File: config.mk
export PLATFORM = ihp-sg13g2
export DESIGN_NAME = fp_decoder_flat
export DESIGN_NICKNAME = d
export VERILOG_FILES = /design/src/rtl/fp_decoder_if.sv /design/src/rtl/fp_decoder.sv /design/src/flat_wrapper.sv
export SDC_FILE = /design/constraint.sdc
export NUM_CORES = 1
export LEC_CHECK = 0
export ABC_AREA = 1
export BUFFER_PORTS_ARGS = -buffer_cell sg13g2_buf_2
export CAP_MARGIN = 20
export CORE_MARGIN = 35
export CORE_UTILIZATION = 50
export DETAILED_ROUTE_END_ITERATION = 7
export HOLD_SLACK_MARGIN = 0.03
export PLACE_DENSITY = 0.73
export SLEW_MARGIN = 10
export SYNTH_ARGS = -nofsm -noshare
export SYNTH_HDL_FRONTEND = slang
export SYNTH_SLANG_ARGS = --single-unit
File: constraint.sdc
create_clock -name clk -period 2.07 [get_ports clk]
set_input_delay 0.414 -clock clk [delete_from_list [all_inputs] [get_ports clk]]
set_output_delay 0.414 -clock clk [all_outputs]
set_load 0.05 [all_outputs]
File: src/rtl/fp_decoder_if.sv
// ---------------------------------------------------------------------------
// fp_decoder_if
// Purpose : groups the request/result signals of the 9-bit float to 12-bit
//           two's-complement decoder.
// Signals : in_valid       - conversion request (sampled only while idle)
//           S_in/E_in/F_in - sign, 3-bit exponent, 5-bit significand
//           D_out          - 12-bit two's-complement result, held until next done
//           done           - one-cycle pulse marking D_out/ovf updated
//           busy           - conversion in progress
//           ovf            - result was saturated
// Modports: master drives the request side, slave is the decoder.
// ---------------------------------------------------------------------------
interface fp_decoder_if;
    logic        in_valid;
    logic        S_in;
    logic [2:0]  E_in;
    logic [4:0]  F_in;
    logic [11:0] D_out;
    logic        done;
    logic        busy;
    logic        ovf;

    modport master (
        output in_valid, S_in, E_in, F_in,
        input  D_out, done, busy, ovf
    );

    modport slave (
        input  in_valid, S_in, E_in, F_in,
        output D_out, done, busy, ovf
    );
endinterface

File: src/rtl/fp_decoder.sv
// ---------------------------------------------------------------------------
// fp_decoder
// Purpose : sequential converter from the 9-bit float (S, E[2:0], F[4:0]) to
//           a 12-bit two's-complement value D = (-1)^S * F * 2^E. The
//           magnitude is shifted left once per clock under an exponent
//           counter, then sign-applied and saturated in a final cycle.
// Ports   : clk  - rising-edge clock
//           rst  - synchronous active-high reset
//           bus  - fp_decoder_if.slave (request inputs, result outputs)
// Latency : E+2 cycles from the accepting edge to done.
// ---------------------------------------------------------------------------
module fp_decoder (
    input  logic         clk,
    input  logic         rst,
    fp_decoder_if.slave  bus
);

    typedef enum logic [1:0] {
        IDLE  = 2'd0,
        SHIFT = 2'd1,
        FINAL = 2'd2
    } state_t;

    state_t      r_state;
    state_t      w_next;

    logic        r_sign;
    logic [2:0]  r_cnt;
    logic [11:0] r_mag;
    logic [11:0] r_d;
    logic        r_ovf;
    logic        r_done;
    logic [12:0] w_res;

    // Applies the sign to the unsigned magnitude and clamps to the 12-bit
    // two's-complement range. Returns {ovf, value}. A 13-bit signed
    // intermediate holds +/-3968 without wrap; -0 naturally yields 0.
    function automatic logic [12:0] saturate(input logic sign, input logic [11:0] mag);
        logic signed [12:0] val;
        if (sign)
            val = -$signed({1'b0, mag});
        else
            val = $signed({1'b0, mag});
        if (val > 13'sd2047)
            return {1'b1, 12'h7FF};
        else if (val < -13'sd2048)
            return {1'b1, 12'h800};
        else
            return {1'b0, val[11:0]};
    endfunction

    assign w_res = saturate(r_sign, r_mag);

    always_ff @(posedge clk) begin
        if (rst)
            r_state <= IDLE;
        else
            r_state <= w_next;
    end

    always_comb begin
        w_next = r_state;
        case (r_state)
            IDLE:    if (bus.in_valid) w_next = SHIFT;
            SHIFT:   if (r_cnt == 3'd0) w_next = FINAL;
            FINAL:   w_next = IDLE;
            default: w_next = IDLE;
        endcase
    end

    always_ff @(posedge clk) begin
        if (rst) begin
            r_sign <= 1'b0;
            r_cnt  <= 3'd0;
            r_mag  <= 12'd0;
            r_d    <= 12'd0;
            r_ovf  <= 1'b0;
            r_done <= 1'b0;
        end else begin
            r_done <= 1'b0;
            case (r_state)
                IDLE: begin
                    if (bus.in_valid) begin
                        r_sign <= bus.S_in;
                        r_cnt  <= bus.E_in;
                        r_mag  <= {7'b0, bus.F_in};
                    end
                end
                SHIFT: begin
                    // Max 31 << 7 = 3968 fits 12 unsigned bits; nothing is lost.
                    if (r_cnt != 3'd0) begin
                        r_mag <= r_mag << 1;
                        r_cnt <= r_cnt - 3'd1;
                    end
                end
                FINAL: begin
                    r_ovf  <= w_res[12];
                    r_d    <= w_res[11:0];
                    r_done <= 1'b1;
                end
                default: ;
            endcase
        end
    end

    assign bus.D_out = r_d;
    assign bus.ovf   = r_ovf;
    assign bus.done  = r_done;
    assign bus.busy  = (r_state != IDLE);

endmodule

File: src/flat_wrapper.sv
// flat-port wrapper written by rule: the top's interface ports become plain ports
module fp_decoder_flat 
  (clk, rst, bus_in_valid, bus_S_in, bus_E_in, bus_F_in, bus_D_out, bus_done, bus_busy, bus_ovf);
  fp_decoder_if bus_i ();
  input  logic clk;
  input  logic rst;
  input wire logic [$bits(bus_i.in_valid)-1:0] bus_in_valid;
  input wire logic [$bits(bus_i.S_in)-1:0] bus_S_in;
  input wire logic [$bits(bus_i.E_in)-1:0] bus_E_in;
  input wire logic [$bits(bus_i.F_in)-1:0] bus_F_in;
  output wire logic [$bits(bus_i.D_out)-1:0] bus_D_out;
  output wire logic [$bits(bus_i.done)-1:0] bus_done;
  output wire logic [$bits(bus_i.busy)-1:0] bus_busy;
  output wire logic [$bits(bus_i.ovf)-1:0] bus_ovf;
  assign bus_i.in_valid = bus_in_valid;
  assign bus_i.S_in = bus_S_in;
  assign bus_i.E_in = bus_E_in;
  assign bus_i.F_in = bus_F_in;
  assign bus_D_out = bus_i.D_out;
  assign bus_done = bus_i.done;
  assign bus_busy = bus_i.busy;
  assign bus_ovf = bus_i.ovf;
  fp_decoder u_core (.clk(clk), .rst(rst), .bus(bus_i));
endmodule
==> results of run 1 <==
per-layer routing:
metal / share of wire [%] / global-route usage [%] / routed length [µm]
Metal5: 0 / 0 / 0
Metal3: 46 / 5.91 / 2470
Metal4: 0.69 / 0 / 37
Metal2: 53 / 8.18 / 2850
worst max path at each step:
stage                            startpoint                               end  slack, ns  depth (start not counted)
6_report       u_core.r_mag[0]$_SDFFE_PP0P_  u_core.bus.D_out[4]$_SDFFE_PP0P_       0.37                          8
5_1_grt        u_core.r_mag[0]$_SDFFE_PP0P_  u_core.bus.D_out[4]$_SDFFE_PP0P_       0.22                          8
4_1_cts        u_core.r_mag[0]$_SDFFE_PP0P_  u_core.bus.D_out[4]$_SDFFE_PP0P_       0.39                          8
3_5_place_dp   u_core.r_mag[0]$_SDFFE_PP0P_  u_core.bus.D_out[4]$_SDFFE_PP0P_       0.41                          8
3_3_place_gp   u_core.r_mag[0]$_SDFFE_PP0P_  u_core.bus.D_out[8]$_SDFFE_PP0P_       0.51                          8
2_1_floorplan  u_core.r_mag[0]$_SDFFE_PP0P_  u_core.bus.D_out[6]$_SDFFE_PP0P_       0.83                          8
layout make-up:
type	instances	area (µm²)	area share, %
clock buffer	9	131	3.57
inverter	19	105	2.88
multi-input combinational	136	1310	35.7
sequential	32	1570	42.8
tie	32	232	6.35
timing repair buffer	37	316	8.63
cell usage in the layout (no fill, tap or decap), drive strengths merged:
master | synthesis | final
o21ai | 27 | 27
nor3 | 1 | 1
nand3 | 10 | 10
inv | 19 | 19
buf | 10 | 46
xnor2 | 9 | 9
a21o | 1 | 1
nand4 | 4 | 4
dfrbpq | 32 | 32
tiehi | 1 | 32
nand2 | 35 | 35
nor4 | 2 | 2
nand2b | 2 | 2
a21oi | 29 | 29
nor2 | 11 | 11
nor2b | 4 | 4
a22oi | 1 | 1
sequential cells by signal, summed over array words and instances (netlist names):
| register | cells |
|---|---|
| u_core.bus.D_out | 12 |
| u_core.bus.done | 1 |
| u_core.bus.ovf | 1 |
| u_core.r_cnt | 3 |
| u_core.r_mag | 12 |
| u_core.r_sign | 1 |
| u_core.r_state | 2 |
cells by family (layout without fill, tap and decap cells):
kind of cell,after synthesis,after routing
other,1,32
flip-flops,32,32
AND/OR/NAND/NOR,69,69
XOR/XNOR,9,9
buffers and inverters,29,65
AO/OA/AOI/OAI,58,58
power breakdown:
part | internal (mW) | switching [mW]
sequential | 0.888 | 0.0159
combinational | 0.0690 | 0.145
clock | 0.159 | 0.141
stage by stage:
step                      utilization [%]  cells  setup WS [ns]  hold slack (ns)
after global placement               59.7    256          0.510            0.280
after floorplan                         -    229          0.827            0.267
after global routing                 61.9    265          0.223            0.307
after CTS                            61.9    265          0.385            0.295
final                                61.9    265          0.374            0.293
after detailed placement             59.7    256          0.407            0.284
worst register-to-register path: cells and delay by family (launching register included):
family / cells / stage delay [ns]
and+or+nand+nor: 5 / 0.77
AOI/OAI and AO/OA: 2 / 0.32
buffers and inverters: 1 / 0.26
DFF: 1 / 0.22
==> results.md, run 1 <==
* Outcome: finished clean
* Iteration-0 DRC Markers at 45
* Clock root cell: sg13g2_buf_4
* Routability-driven placement congestion ratio at 0.494
* Hold path depth at 2
* Post-Syn Area per Cell at 15.5 µm²
* Post-route minimum period at 1.70 ns
* Number of H-tree levels at 3
* Hold violation total from the final report at 0
* Area of all placed cells without fillers at 3660 µm²
* Unique masters post-synth at 22
* Cell with the most instances after synthesis: sg13g2_dfrbpq_1
* Number of buffers inserted during clock tree synthesis at 9
* Reg-to-reg slack, setup at 0.37 ns
* Hold-fix buffers, CTS at 0
* Synthesized-area fraction occupied by xor and xnor cells at 4.25%
* Starting density of the core at 52.0%
* Fill cell total of the finished layout at 338
* Data arrival time at the worst-slack endpoint at 1.79 ns
* Transition time at the pin with the least slew margin at 0.339 ns
* Total number of vias at 1363
* Initial antenna violation count at 0
* Number of max-fanout violations in the final report at 0
* Fraction of synthesized cell area taken by the top area cell type at 50.9%
* Ratio of total power to cell area at 388 nW/µm²
* Clock Latency Late Sink at 0.22 ns
* Number of max-slew violations in the final report at 0
* Lkg Pwr at 152 nW
* Post-synthesis compound-gate area fraction at 18.9%
* Number of buffers and inverters on the critical path at 1
* Multiplexer share of the synthesized area at 0%
* Unrepaired setup endpoints after global routing: false
* Final setup TNS at 0 ns
* Simple-gate area share of the yosys netlist at 19.4%
* Site Rows at 20
* Number of tap instances at 0
* Height of the chip at 148 µm
* Type of the tightest min-delay check: reg -> reg
* Sort of element at the start of the critical path: register
* Syn. warnings at 1
* Synth Instances at 198
* Die span in x at 148 µm
* DP Area at 3530 µm²
* Worst r2r src: u_core.r_mag[0]$_SDFFE_PP0P_
* Wire length of the first global-routing pass at 8510 µm
* Port bufs at 26
* CP Capture Type: register
* Number of setup violations in the final report at 0
* Clock slew at reported path FFs at 0.04 ns
* Post-CTS setup buffer count at 0
* Share of synthesized area occupied by flip-flops and latches at 50.9%
* Largest cells by area after synthesis: sg13g2_dfrbpq_1, sg13g2_o21ai_1, sg13g2_nand2_1
* Most frequent cells after synthesis: sg13g2_dfrbpq_1, sg13g2_o21ai_1, sg13g2_nand2_1
* Peak supply drop at 3610 µV
* Number of storage elements in the synthesis netlist at 32
* Floorplan die area at 22000 µm²
* Endpoint, Worst Hold: u_core.r_cnt[1]$_SDFFE_PP0P_
* Synth-to-layout area growth at 18.9%
* # DRC at 0
* Main synth FF type: sg13g2_dfrbpq_1
* Final-stage net count at 279
* Total wire length at 5360 µm
* Worst max-slew margin expressed relative to the limit at 86.5%
* Antenna violation net count after detailed routing at 0
* Worst Skew at 0.00436 ns
* WP data required at 2.17 ns
* Max Clock Freq at 0.589 GHz
* Delay contributed by the slowest stage of the critical path at 0.27 ns
* Total track usage at 3.47%
* Via density per instance at 5.14
* Worst Setup Path Type: reg -> reg
* Cell Area, Synth at 3080 µm²
* CP max stage cell: sg13g2_nand4_1
* Antenna fix cells at 0
* Number of maximum-capacitance violations at 0
* Area leader, netlist: sg13g2_dfrbpq_1
* Worst-path cell chain: nor2_2, nand4_1, nor3_2, nand4_1, o21ai_1, buf_1, nand2_2, a21oi_2
* Fraction of final layout cells sized beyond drive strength 1 at 21.1%
* Total chip power at 1.42 mW
* TritonCTS clock tree: done
* Buffer levels on the longest clock path at 2
* Destination of the worst register-to-register timing path: u_core.bus.D_out[4]$_SDFFE_PP0P_
* Sinks on Clock Net at 32
* I/O pins at 27
* Drt pass-1 iters at 4
* Largest family of logic cells by synthesized area: simple AND/OR/NAND/NOR gates
* Min-Delay Startpoint: u_core.r_cnt[1]$_SDFFE_PP0P_
* Most repeated library cell on the critical path: sg13g2_nand4_1
* Largest net degree at the start of global routing at 9
* DPL Wire Length at 4270 µm
* Maximum fanout encountered on the critical timing path at 8
* Vias in the first global route at 1409
* Detailed-route wire length per cell at 20.2 µm
* Worst Reg-to-Reg Cells at 8
* Core footprint at 5910 µm²
* Post-CTS Resized at 0
* Ratio of final minimum period to clock period at 82.0%
* Total global routing overflow at 0
* Cell class contributing the biggest share of worst-path delay: simple AND/OR/NAND/NOR gates
(Power assumes the default switching activity.)
==> inputs of run 2 (changes only) <==
- ABC_AREA: 1 -> 0
- PLACE_DENSITY: 0.73 -> 0.72
- clock period: 2.07 -> 1.75 ns (I/O delays scaled with it)
==> results.md, run 2 <==
* Synthesized-area fraction occupied by xor and xnor cells at 0.445% (was 4.25%)
* Multiplexer share of the synthesized area at 2.83% (was 0%)
* Ratio of final minimum period to clock period at 76.7% (was 82.0%)
* Metal3 Routed Length at 2820 µm (was 2470 µm)
* Number of H-tree levels at 3 (unchanged)
* Fraction of final layout cells sized beyond drive strength 1 at 14.2% (was 21.1%)
* Unique masters post-synth at 29 (was 22)
* Synth-to-layout area growth at 17.3% (was 18.9%)
* Max Clock Freq at 0.745 GHz (was 0.589 GHz)
* Sort of element at the start of the critical path: register (unchanged)
* Die span in x at 151 µm (was 148 µm)
* Setup WS pre-CTS at 0.328 ns (was 0.407 ns)
* Lkg Pwr at 154 nW (was 152 nW)
* Number of max-fanout violations in the final report at 0 (unchanged)
* Hold-fix buffers, CTS at 0 (unchanged)
* Sinks on Clock Net at 32 (unchanged)
* Endpoint, Worst Hold: u_core.r_state[1]$_SDFFE_PP0P_ (was u_core.r_cnt[1]$_SDFFE_PP0P_)
* Type of the tightest min-delay check: reg -> reg (unchanged)
* Post-synthesis compound-gate area fraction at 13.0% (was 18.9%)
* Syn. warnings at 1 (unchanged)
* Post-CTS setup buffer count at 0 (unchanged)
* Wire length of the first global-routing pass at 9970 µm (was 8510 µm)
* Total global routing overflow at 0 (unchanged)
* Total number of vias at 1617 (was 1363)
* Outcome: finished clean (unchanged)
* Share of synthesized area occupied by flip-flops and latches at 48.0% (was 50.9%)
* Data arrival time at the worst-slack endpoint at 1.42 ns (was 1.79 ns)
* Cell class contributing the biggest share of worst-path delay: simple AND/OR/NAND/NOR gates (unchanged)
* Final worst-path setup slack at 0.408 ns (was 0.374 ns)
* CP Capture Type: register (unchanged)
* Site Rows at 20 (unchanged)
* Antenna fix cells at 0 (unchanged)
* Total track usage at 3.89% (was 3.47%)
* Hold path depth at 1 (was 2)
* Detailed-routing wirelength on Metal2 at 3200 µm (was 2850 µm)
* Port bufs at 26 (unchanged)
* Cell Area, Synth at 3260 µm² (was 3080 µm²)
* Floorplan die area at 22700 µm² (was 22000 µm²)
* Simple-gate area share of the yosys netlist at 30.2% (was 19.4%)
* Number of non-filler instances in the completed layout at 281 (was 265)
* Post-CTS Resized at 0 (unchanged)
* Hold violation total from the final report at 0 (unchanged)
* Vias in the first global route at 1699 (was 1409)
* Worst max-slew margin expressed relative to the limit at 86.7% (was 86.5%)
* Min-Delay Startpoint: u_core.r_cnt[2]$_SDFFE_PP0P_ (was u_core.r_cnt[1]$_SDFFE_PP0P_)
* Post-route minimum period at 1.34 ns (was 1.70 ns)
* Reg-to-reg slack, setup at 0.41 ns (was 0.37 ns)
* Delay contributed by the slowest stage of the critical path at 0.24 ns (was 0.27 ns)
* Worst-path cell chain: nor3_1, nand3_1, or4_1, a21o_1, nor4_2 (was nor2_2, nand4_1, nor3_2, nand4_1, o21ai_1, buf_1, nand2_2, a21oi_2)
* Routability-driven placement congestion ratio at 0.500 (was 0.494)
* Clock Latency Late Sink at 0.22 ns (about the same)
* Final setup TNS at 0 ns (unchanged)
* Most frequent cells after synthesis: sg13g2_dfrbpq_1, sg13g2_nor2_1, sg13g2_a21oi_1 (was sg13g2_dfrbpq_1, sg13g2_o21ai_1, sg13g2_nand2_1)
* Iteration-0 DRC Markers at 83 (was 45)
* Clock root cell: sg13g2_buf_4 (unchanged)
* DPL Wire Length at 4860 µm (was 4270 µm)
* Total wire length at 6170 µm (was 5360 µm)
* Number of maximum-capacitance violations at 0 (unchanged)
* Number of setup violations in the final report at 0 (unchanged)
* TritonCTS clock tree: done (unchanged)
* Area leader, netlist: sg13g2_dfrbpq_1 (unchanged)
* Ratio of total power to cell area at 447 nW/µm² (was 388 nW/µm²)
* Drt pass-1 iters at 4 (unchanged)
* CP max stage cell: sg13g2_dfrbpq_1 (was sg13g2_nand4_1)
* Starting density of the core at 53.5% (was 52.0%)
* Number of storage elements in the synthesis netlist at 32 (unchanged)
* Unrepaired setup endpoints after global routing: false (unchanged)
* Largest family of logic cells by synthesized area: simple AND/OR/NAND/NOR gates (unchanged)
* Buffer levels on the longest clock path at 2 (unchanged)
* Main synth FF type: sg13g2_dfrbpq_1 (unchanged)
* Worst Skew at 0.00455 ns (was 0.00436 ns)
* Number of max-slew violations in the final report at 0 (unchanged)
* Largest net degree at the start of global routing at 9 (unchanged)
* Destination of the worst register-to-register timing path: u_core.bus.D_out[5]$_SDFFE_PP0P_ (was u_core.bus.D_out[4]$_SDFFE_PP0P_)
* Commonest cells after routing, fill and taps aside: sg13g2_dfrbpq_1, sg13g2_tiehi, sg13g2_nor2_1 (was sg13g2_dfrbpq_1, sg13g2_tiehi, sg13g2_o21ai_1)
* Post-Syn Area per Cell at 15.3 µm² (was 15.5 µm²)
* Antenna violation net count after detailed routing at 0 (unchanged)
* Final core utilization at 62.8% (was 61.9%)
* Initial antenna violation count at 0 (unchanged)
* Cell with the most instances after synthesis: sg13g2_dfrbpq_1 (unchanged)
* Clock slew at reported path FFs at 0.04 ns (about the same)
* Largest cells by area after synthesis: sg13g2_dfrbpq_1, sg13g2_nor2_1, sg13g2_a21oi_1 (was sg13g2_dfrbpq_1, sg13g2_o21ai_1, sg13g2_nand2_1)
* I/O pins at 27 (unchanged)
* Metal4 Wirelength at 127 µm (was 37 µm)
* Via density per instance at 5.75 (was 5.14)
* Transition time at the pin with the least slew margin at 0.334 ns (was 0.339 ns)
* Final-stage net count at 295 (was 279)
* Height of the chip at 151 µm (was 148 µm)
* Worst Setup Path Type: reg -> reg (unchanged)
* Number of buffers and inverters on the critical path at 0 (was 1)
* Worst r2r src: u_core.r_mag[4]$_SDFFE_PP0P_ (was u_core.r_mag[0]$_SDFFE_PP0P_)
* Worst Reg-to-Reg Cells at 5 (was 8)
* Peak supply drop at 4220 µV (was 3610 µV)
* Placed cell count at 272 (was 256)
* WP data required at 1.83 ns (was 2.17 ns)
* Synth Instances at 213 (was 198)
* Number of buffers inserted during clock tree synthesis at 9 (unchanged)
* Core footprint at 6100 µm² (was 5910 µm²)
* Maximum fanout encountered on the critical timing path at 8 (unchanged)
* Fraction of synthesized cell area taken by the top area cell type at 48.0% (was 50.9%)
* Detailed-route wire length per cell at 22.0 µm (was 20.2 µm)
* Number of tap instances at 0 (unchanged)
* Highest routed metal layer: Metal5 (was Metal4)
* # DRC at 0 (unchanged)
[run 2: final cells by class]
type / count / area [µm²]
flip-flops and latches: 32 / 1570
fillers: 338 / 2270
multi-input cells: 160 / 1520
tie cells: 32 / 232
inverters: 6 / 32.7
clock buffers: 9 / 131
repair buffers: 42 / 352
[run 2: worst register-to-register path: cells and delay by family, from the launching register on]
family	cells	stage delay, ns
flops	1	0.24
compound gates	1	0.22
simple gates	4	0.74
[run 2: power breakdown]
part           internal [mW]  switching (mW)
combinational          0.102           0.173
clock                  0.188           0.168
sequential              1.05          0.0312
[run 2: cells by family (layout without fill, tap and decap cells)]
group	Yosys count	count (layout)
and+or+nand+nor	109	109
AOI/OAI and AO/OA	45	45
DFF	32	32
buffers and inverters	20	57
muxes	5	5
other	1	32
xor gates and xnor gates	1	1
[run 2: metrics by stage]
stage               instance area [µm²]  hold slack [ns]  power, mW
global route                       3830            0.289       1.79
detailed placement                 3700            0.266       1.37
floorplan                          3490            0.255       1.30
finish                             3830            0.280       1.71
CTS                                3830            0.276       1.72
global placement                   3700            0.271       1.36
[run 2: layer usage]
metal	vias to the layer above	global-route usage (%)
Metal1	872	-
Metal3	25	6.47
Metal5	-	0
Metal2	718	9.38
Metal4	2	0
[run 2: worst max path at each step]
stage | start | to | slack [ns] | cells after the start
6_report | u_core.r_mag[4]$_SDFFE_PP0P_ | u_core.bus.D_out[5]$_SDFFE_PP0P_ | 0.41 | 5
3_3_place_gp | bus_in_valid | u_core.r_mag[9]$_SDFFE_PP0P_ | 0.37 | 7
4_1_cts | u_core.r_mag[4]$_SDFFE_PP0P_ | u_core.bus.D_out[6]$_SDFFE_PP0P_ | 0.41 | 5
3_5_place_dp | bus_in_valid | u_core.r_mag[6]$_SDFFE_PP0P_ | 0.33 | 7
5_1_grt | u_core.r_mag[4]$_SDFFE_PP0P_ | u_core.bus.D_out[6]$_SDFFE_PP0P_ | 0.31 | 5
2_1_floorplan | u_core.r_mag[0]$_SDFFE_PP0P_ | u_core.bus.D_out[5]$_SDFFE_PP0P_ | 0.57 | 7
==> inputs of run 3 (changes only) <==
- clock period: 1.75 -> 1.35 ns (I/O delays scaled with it)
==> results.md, run 3 (synthesis gave the netlist of run 2 again) <==
* Hold violation total from the final report at 0 (unchanged)
* Total track usage at 3.92% (was 3.89%)
* Height of the chip at 151 µm (unchanged)
* Wire length of the first global-routing pass at 9780 µm (was 9970 µm)
* Endpoint, Worst Hold: u_core.r_sign$_SDFFE_PP0P_ (was u_core.r_state[1]$_SDFFE_PP0P_)
* Peak supply drop at 13700 µV (was 4220 µV)
* Total number of vias at 1634 (was 1617)
* Ratio of total power to cell area at 573 nW/µm² (was 447 nW/µm²)
* Switching power total at 0.484 mW (was 0.372 mW)
* Data arrival time at the worst-slack endpoint at 1.33 ns (was 1.42 ns)
* Combinational group share of total power at 16.8% (was 16.1%)
* Clock Latency Late Sink at 0.22 ns (about the same)
* Worst Setup Path Type: reg -> reg (unchanged)
* Worst max-slew margin expressed relative to the limit at 90.5% (was 86.7%)
* Worst Skew at 0.00689 ns (was 0.00455 ns)
* Worst r2r src: u_core.r_mag[3]$_SDFFE_PP0P_ (was u_core.r_mag[4]$_SDFFE_PP0P_)
* Final-stage net count at 302 (was 295)
* Port bufs at 26 (unchanged)
* Total wire length at 6290 µm (was 6170 µm)
* Sinks on Clock Net at 32 (unchanged)
* Starting density of the core at 53.5% (unchanged)
* DPL Wire Length at 4960 µm (was 4860 µm)
* Delay contributed by the slowest stage of the critical path at 0.23 ns (was 0.24 ns)
* Iteration-0 DRC Markers at 76 (was 83)
* Destination of the worst register-to-register timing path: u_core.bus.D_out[6]$_SDFFE_PP0P_ (was u_core.bus.D_out[5]$_SDFFE_PP0P_)
* Clock root cell: sg13g2_buf_4 (unchanged)
* TritonCTS clock tree: done (unchanged)
* Post-route minimum period at 1.25 ns (was 1.34 ns)
* Core footprint at 6100 µm² (unchanged)
* Sort of element at the start of the critical path: register (unchanged)
* Final core utilization at 63.7% (was 62.8%)
* Number of non-filler instances in the completed layout at 288 (was 281)
* Worst-path cell chain: nor3_1, nand3_1, or4_1, a21o_1, nor4_2 (unchanged)
* Clock share of power at 20.6% (was 20.8%)
* Largest net degree at the start of global routing at 9 (unchanged)
* Routability-driven placement congestion ratio at 0.506 (was 0.500)
* Number of buffers inserted during clock tree synthesis at 9 (unchanged)
* CP Capture Type: register (unchanged)
* Vias in the first global route at 1594 (was 1699)
* Clock slew at reported path FFs at 0.04 ns (about the same)
* Max Clock Freq at 0.803 GHz (was 0.745 GHz)
* Site Rows at 20 (unchanged)
* CP max stage cell: sg13g2_dfrbpq_1 (unchanged)
* Drt pass-1 iters at 4 (unchanged)
* Buffer levels on the longest clock path at 2 (unchanged)
* Hold-fix buffers, CTS at 0 (unchanged)
* Transition time at the pin with the least slew margin at 0.238 ns (was 0.334 ns)
* Post-CTS setup buffer count at 0 (unchanged)
* Total chip power at 2.23 mW (was 1.71 mW)
* Antenna fix cells at 0 (unchanged)
* Number of maximum-capacitance violations at 0 (unchanged)
* Number of setup violations in the final report at 0 (unchanged)
* Fraction of final layout cells sized beyond drive strength 1 at 14.9% (was 14.2%)
* Cell class contributing the biggest share of worst-path delay: simple AND/OR/NAND/NOR gates (unchanged)
* Number of tap instances at 0 (unchanged)
* Part of the power in registers at 62.6% (was 63.1%)
* Number of H-tree levels at 3 (unchanged)
* Via density per instance at 5.67 (was 5.75)
* Number of max-slew violations in the final report at 0 (unchanged)
* Outcome: finished clean (unchanged)
* Post-CTS Resized at 0 (unchanged)
* Unrepaired setup endpoints after global routing: false (unchanged)
* Final setup TNS at 0 ns (unchanged)
* Worst Reg-to-Reg Cells at 5 (unchanged)
* WP data required at 1.43 ns (was 1.83 ns)
* Floorplan die area at 22700 µm² (unchanged)
* Commonest cells after routing, fill and taps aside: sg13g2_dfrbpq_1, sg13g2_tiehi, sg13g2_nor2_1 (unchanged)
* Ratio of final minimum period to clock period at 92.3% (was 76.7%)
* Reg-to-reg slack, setup at 0.10 ns (was 0.41 ns)
* Lkg Pwr at 148 nW (was 154 nW)
* Type of the tightest min-delay check: in -> reg (was reg -> reg)
* Int Pwr at 1.74 mW (was 1.34 mW)
* Placed cell count at 279 (was 272)
* Hold path depth at 3 (was 1)
* # DRC at 0 (unchanged)
* Number of buffers and inverters on the critical path at 0 (unchanged)
* Initial antenna violation count at 0 (unchanged)
* Antenna violation net count after detailed routing at 0 (unchanged)
* Detailed-route wire length per cell at 21.8 µm (was 22.0 µm)
* Number of max-fanout violations in the final report at 0 (unchanged)
* I/O pins at 27 (unchanged)
* Maximum fanout encountered on the critical timing path at 8 (unchanged)
* Min-Delay Startpoint: bus_S_in (was u_core.r_cnt[2]$_SDFFE_PP0P_)
* Total global routing overflow at 0 (unchanged)
* Synth-to-layout area growth at 19.1% (was 17.3%)
* Die span in x at 151 µm (unchanged)
* Switch share at 21.7% (was 21.8%)
==> run 3: changes by cell type in the layout (fill, tap and decap cells not counted), sizes merged <==
cell	change
buf	+7
==> run 3: power groups by stage <==
stage,logic (mW),clock network (mW),registers (mW)
2_1_floorplan,0.251,0,1.43
6_report,0.375,0.459,1.39
3_3_place_gp,0.375,0,1.41
4_1_cts,0.376,0.475,1.39
5_1_grt,0.414,0.515,1.40
3_5_place_dp,0.375,0,1.41
==> run 3: stage by stage <==
stage,hold slack (ns),instance area [µm²],setup WS (ns)
after global placement,0.278,3760,0.181
after detailed placement,0.275,3760,0.129
after CTS,0.218,3890,0.104
after global routing,0.210,3890,0.0278
final,0.227,3890,0.104
after floorplan,0.255,3490,0.174
==> run 3: per-layer routing <==
| metal | vias up | GRT usage, % | wire [µm] | share of wire, % |
|---|---|---|---|---|
| Metal3 | 25 | 6.36 | 2840 | 45 |
| Metal5 | - | 0 | 8 | 0.13 |
| Metal2 | 718 | 9.68 | 3360 | 53 |
| Metal1 | 889 | - | - | - |
| Metal4 | 2 | 0 | 81 | 1.3 |
==> run 3: area by class of cell <==
class	count	area (µm²)
clock buffers	9	131
multi-input cells	160	1520
tie cells	32	232
inverters	6	32.7
fillers	351	2210
flip-flops and latches	32	1570
repair buffers	49	408
==> run 3: worst max-delay path by stage <==
stage / end / startpoint / depth (start not counted) / slack, ns
after floorplan: u_core.bus.D_out[5]$_SDFFE_PP0P_ / u_core.r_mag[0]$_SDFFE_PP0P_ / 7 / 0.17
after global placement: u_core.bus.D_out[5]$_SDFFE_PP0P_ / u_core.r_mag[2]$_SDFFE_PP0P_ / 5 / 0.18
after detailed placement: u_core.bus.D_out[6]$_SDFFE_PP0P_ / u_core.r_mag[2]$_SDFFE_PP0P_ / 5 / 0.13
after CTS: u_core.bus.D_out[6]$_SDFFE_PP0P_ / u_core.r_mag[2]$_SDFFE_PP0P_ / 5 / 0.10
after global routing: u_core.bus.D_out[6]$_SDFFE_PP0P_ / u_core.r_mag[2]$_SDFFE_PP0P_ / 5 / 0.03
final: u_core.bus.D_out[6]$_SDFFE_PP0P_ / u_core.r_mag[3]$_SDFFE_PP0P_ / 5 / 0.10
==> run 3: worst register-to-register path, stage by stage, from the launching register on <==
cell and delay, ns:
sg13g2_dfrbpq_1 0.23, sg13g2_nor3_1 0.16, sg13g2_nand3_1 0.13, sg13g2_or4_1 0.20, sg13g2_a21o_1 0.21, sg13g2_nor4_2 0.16
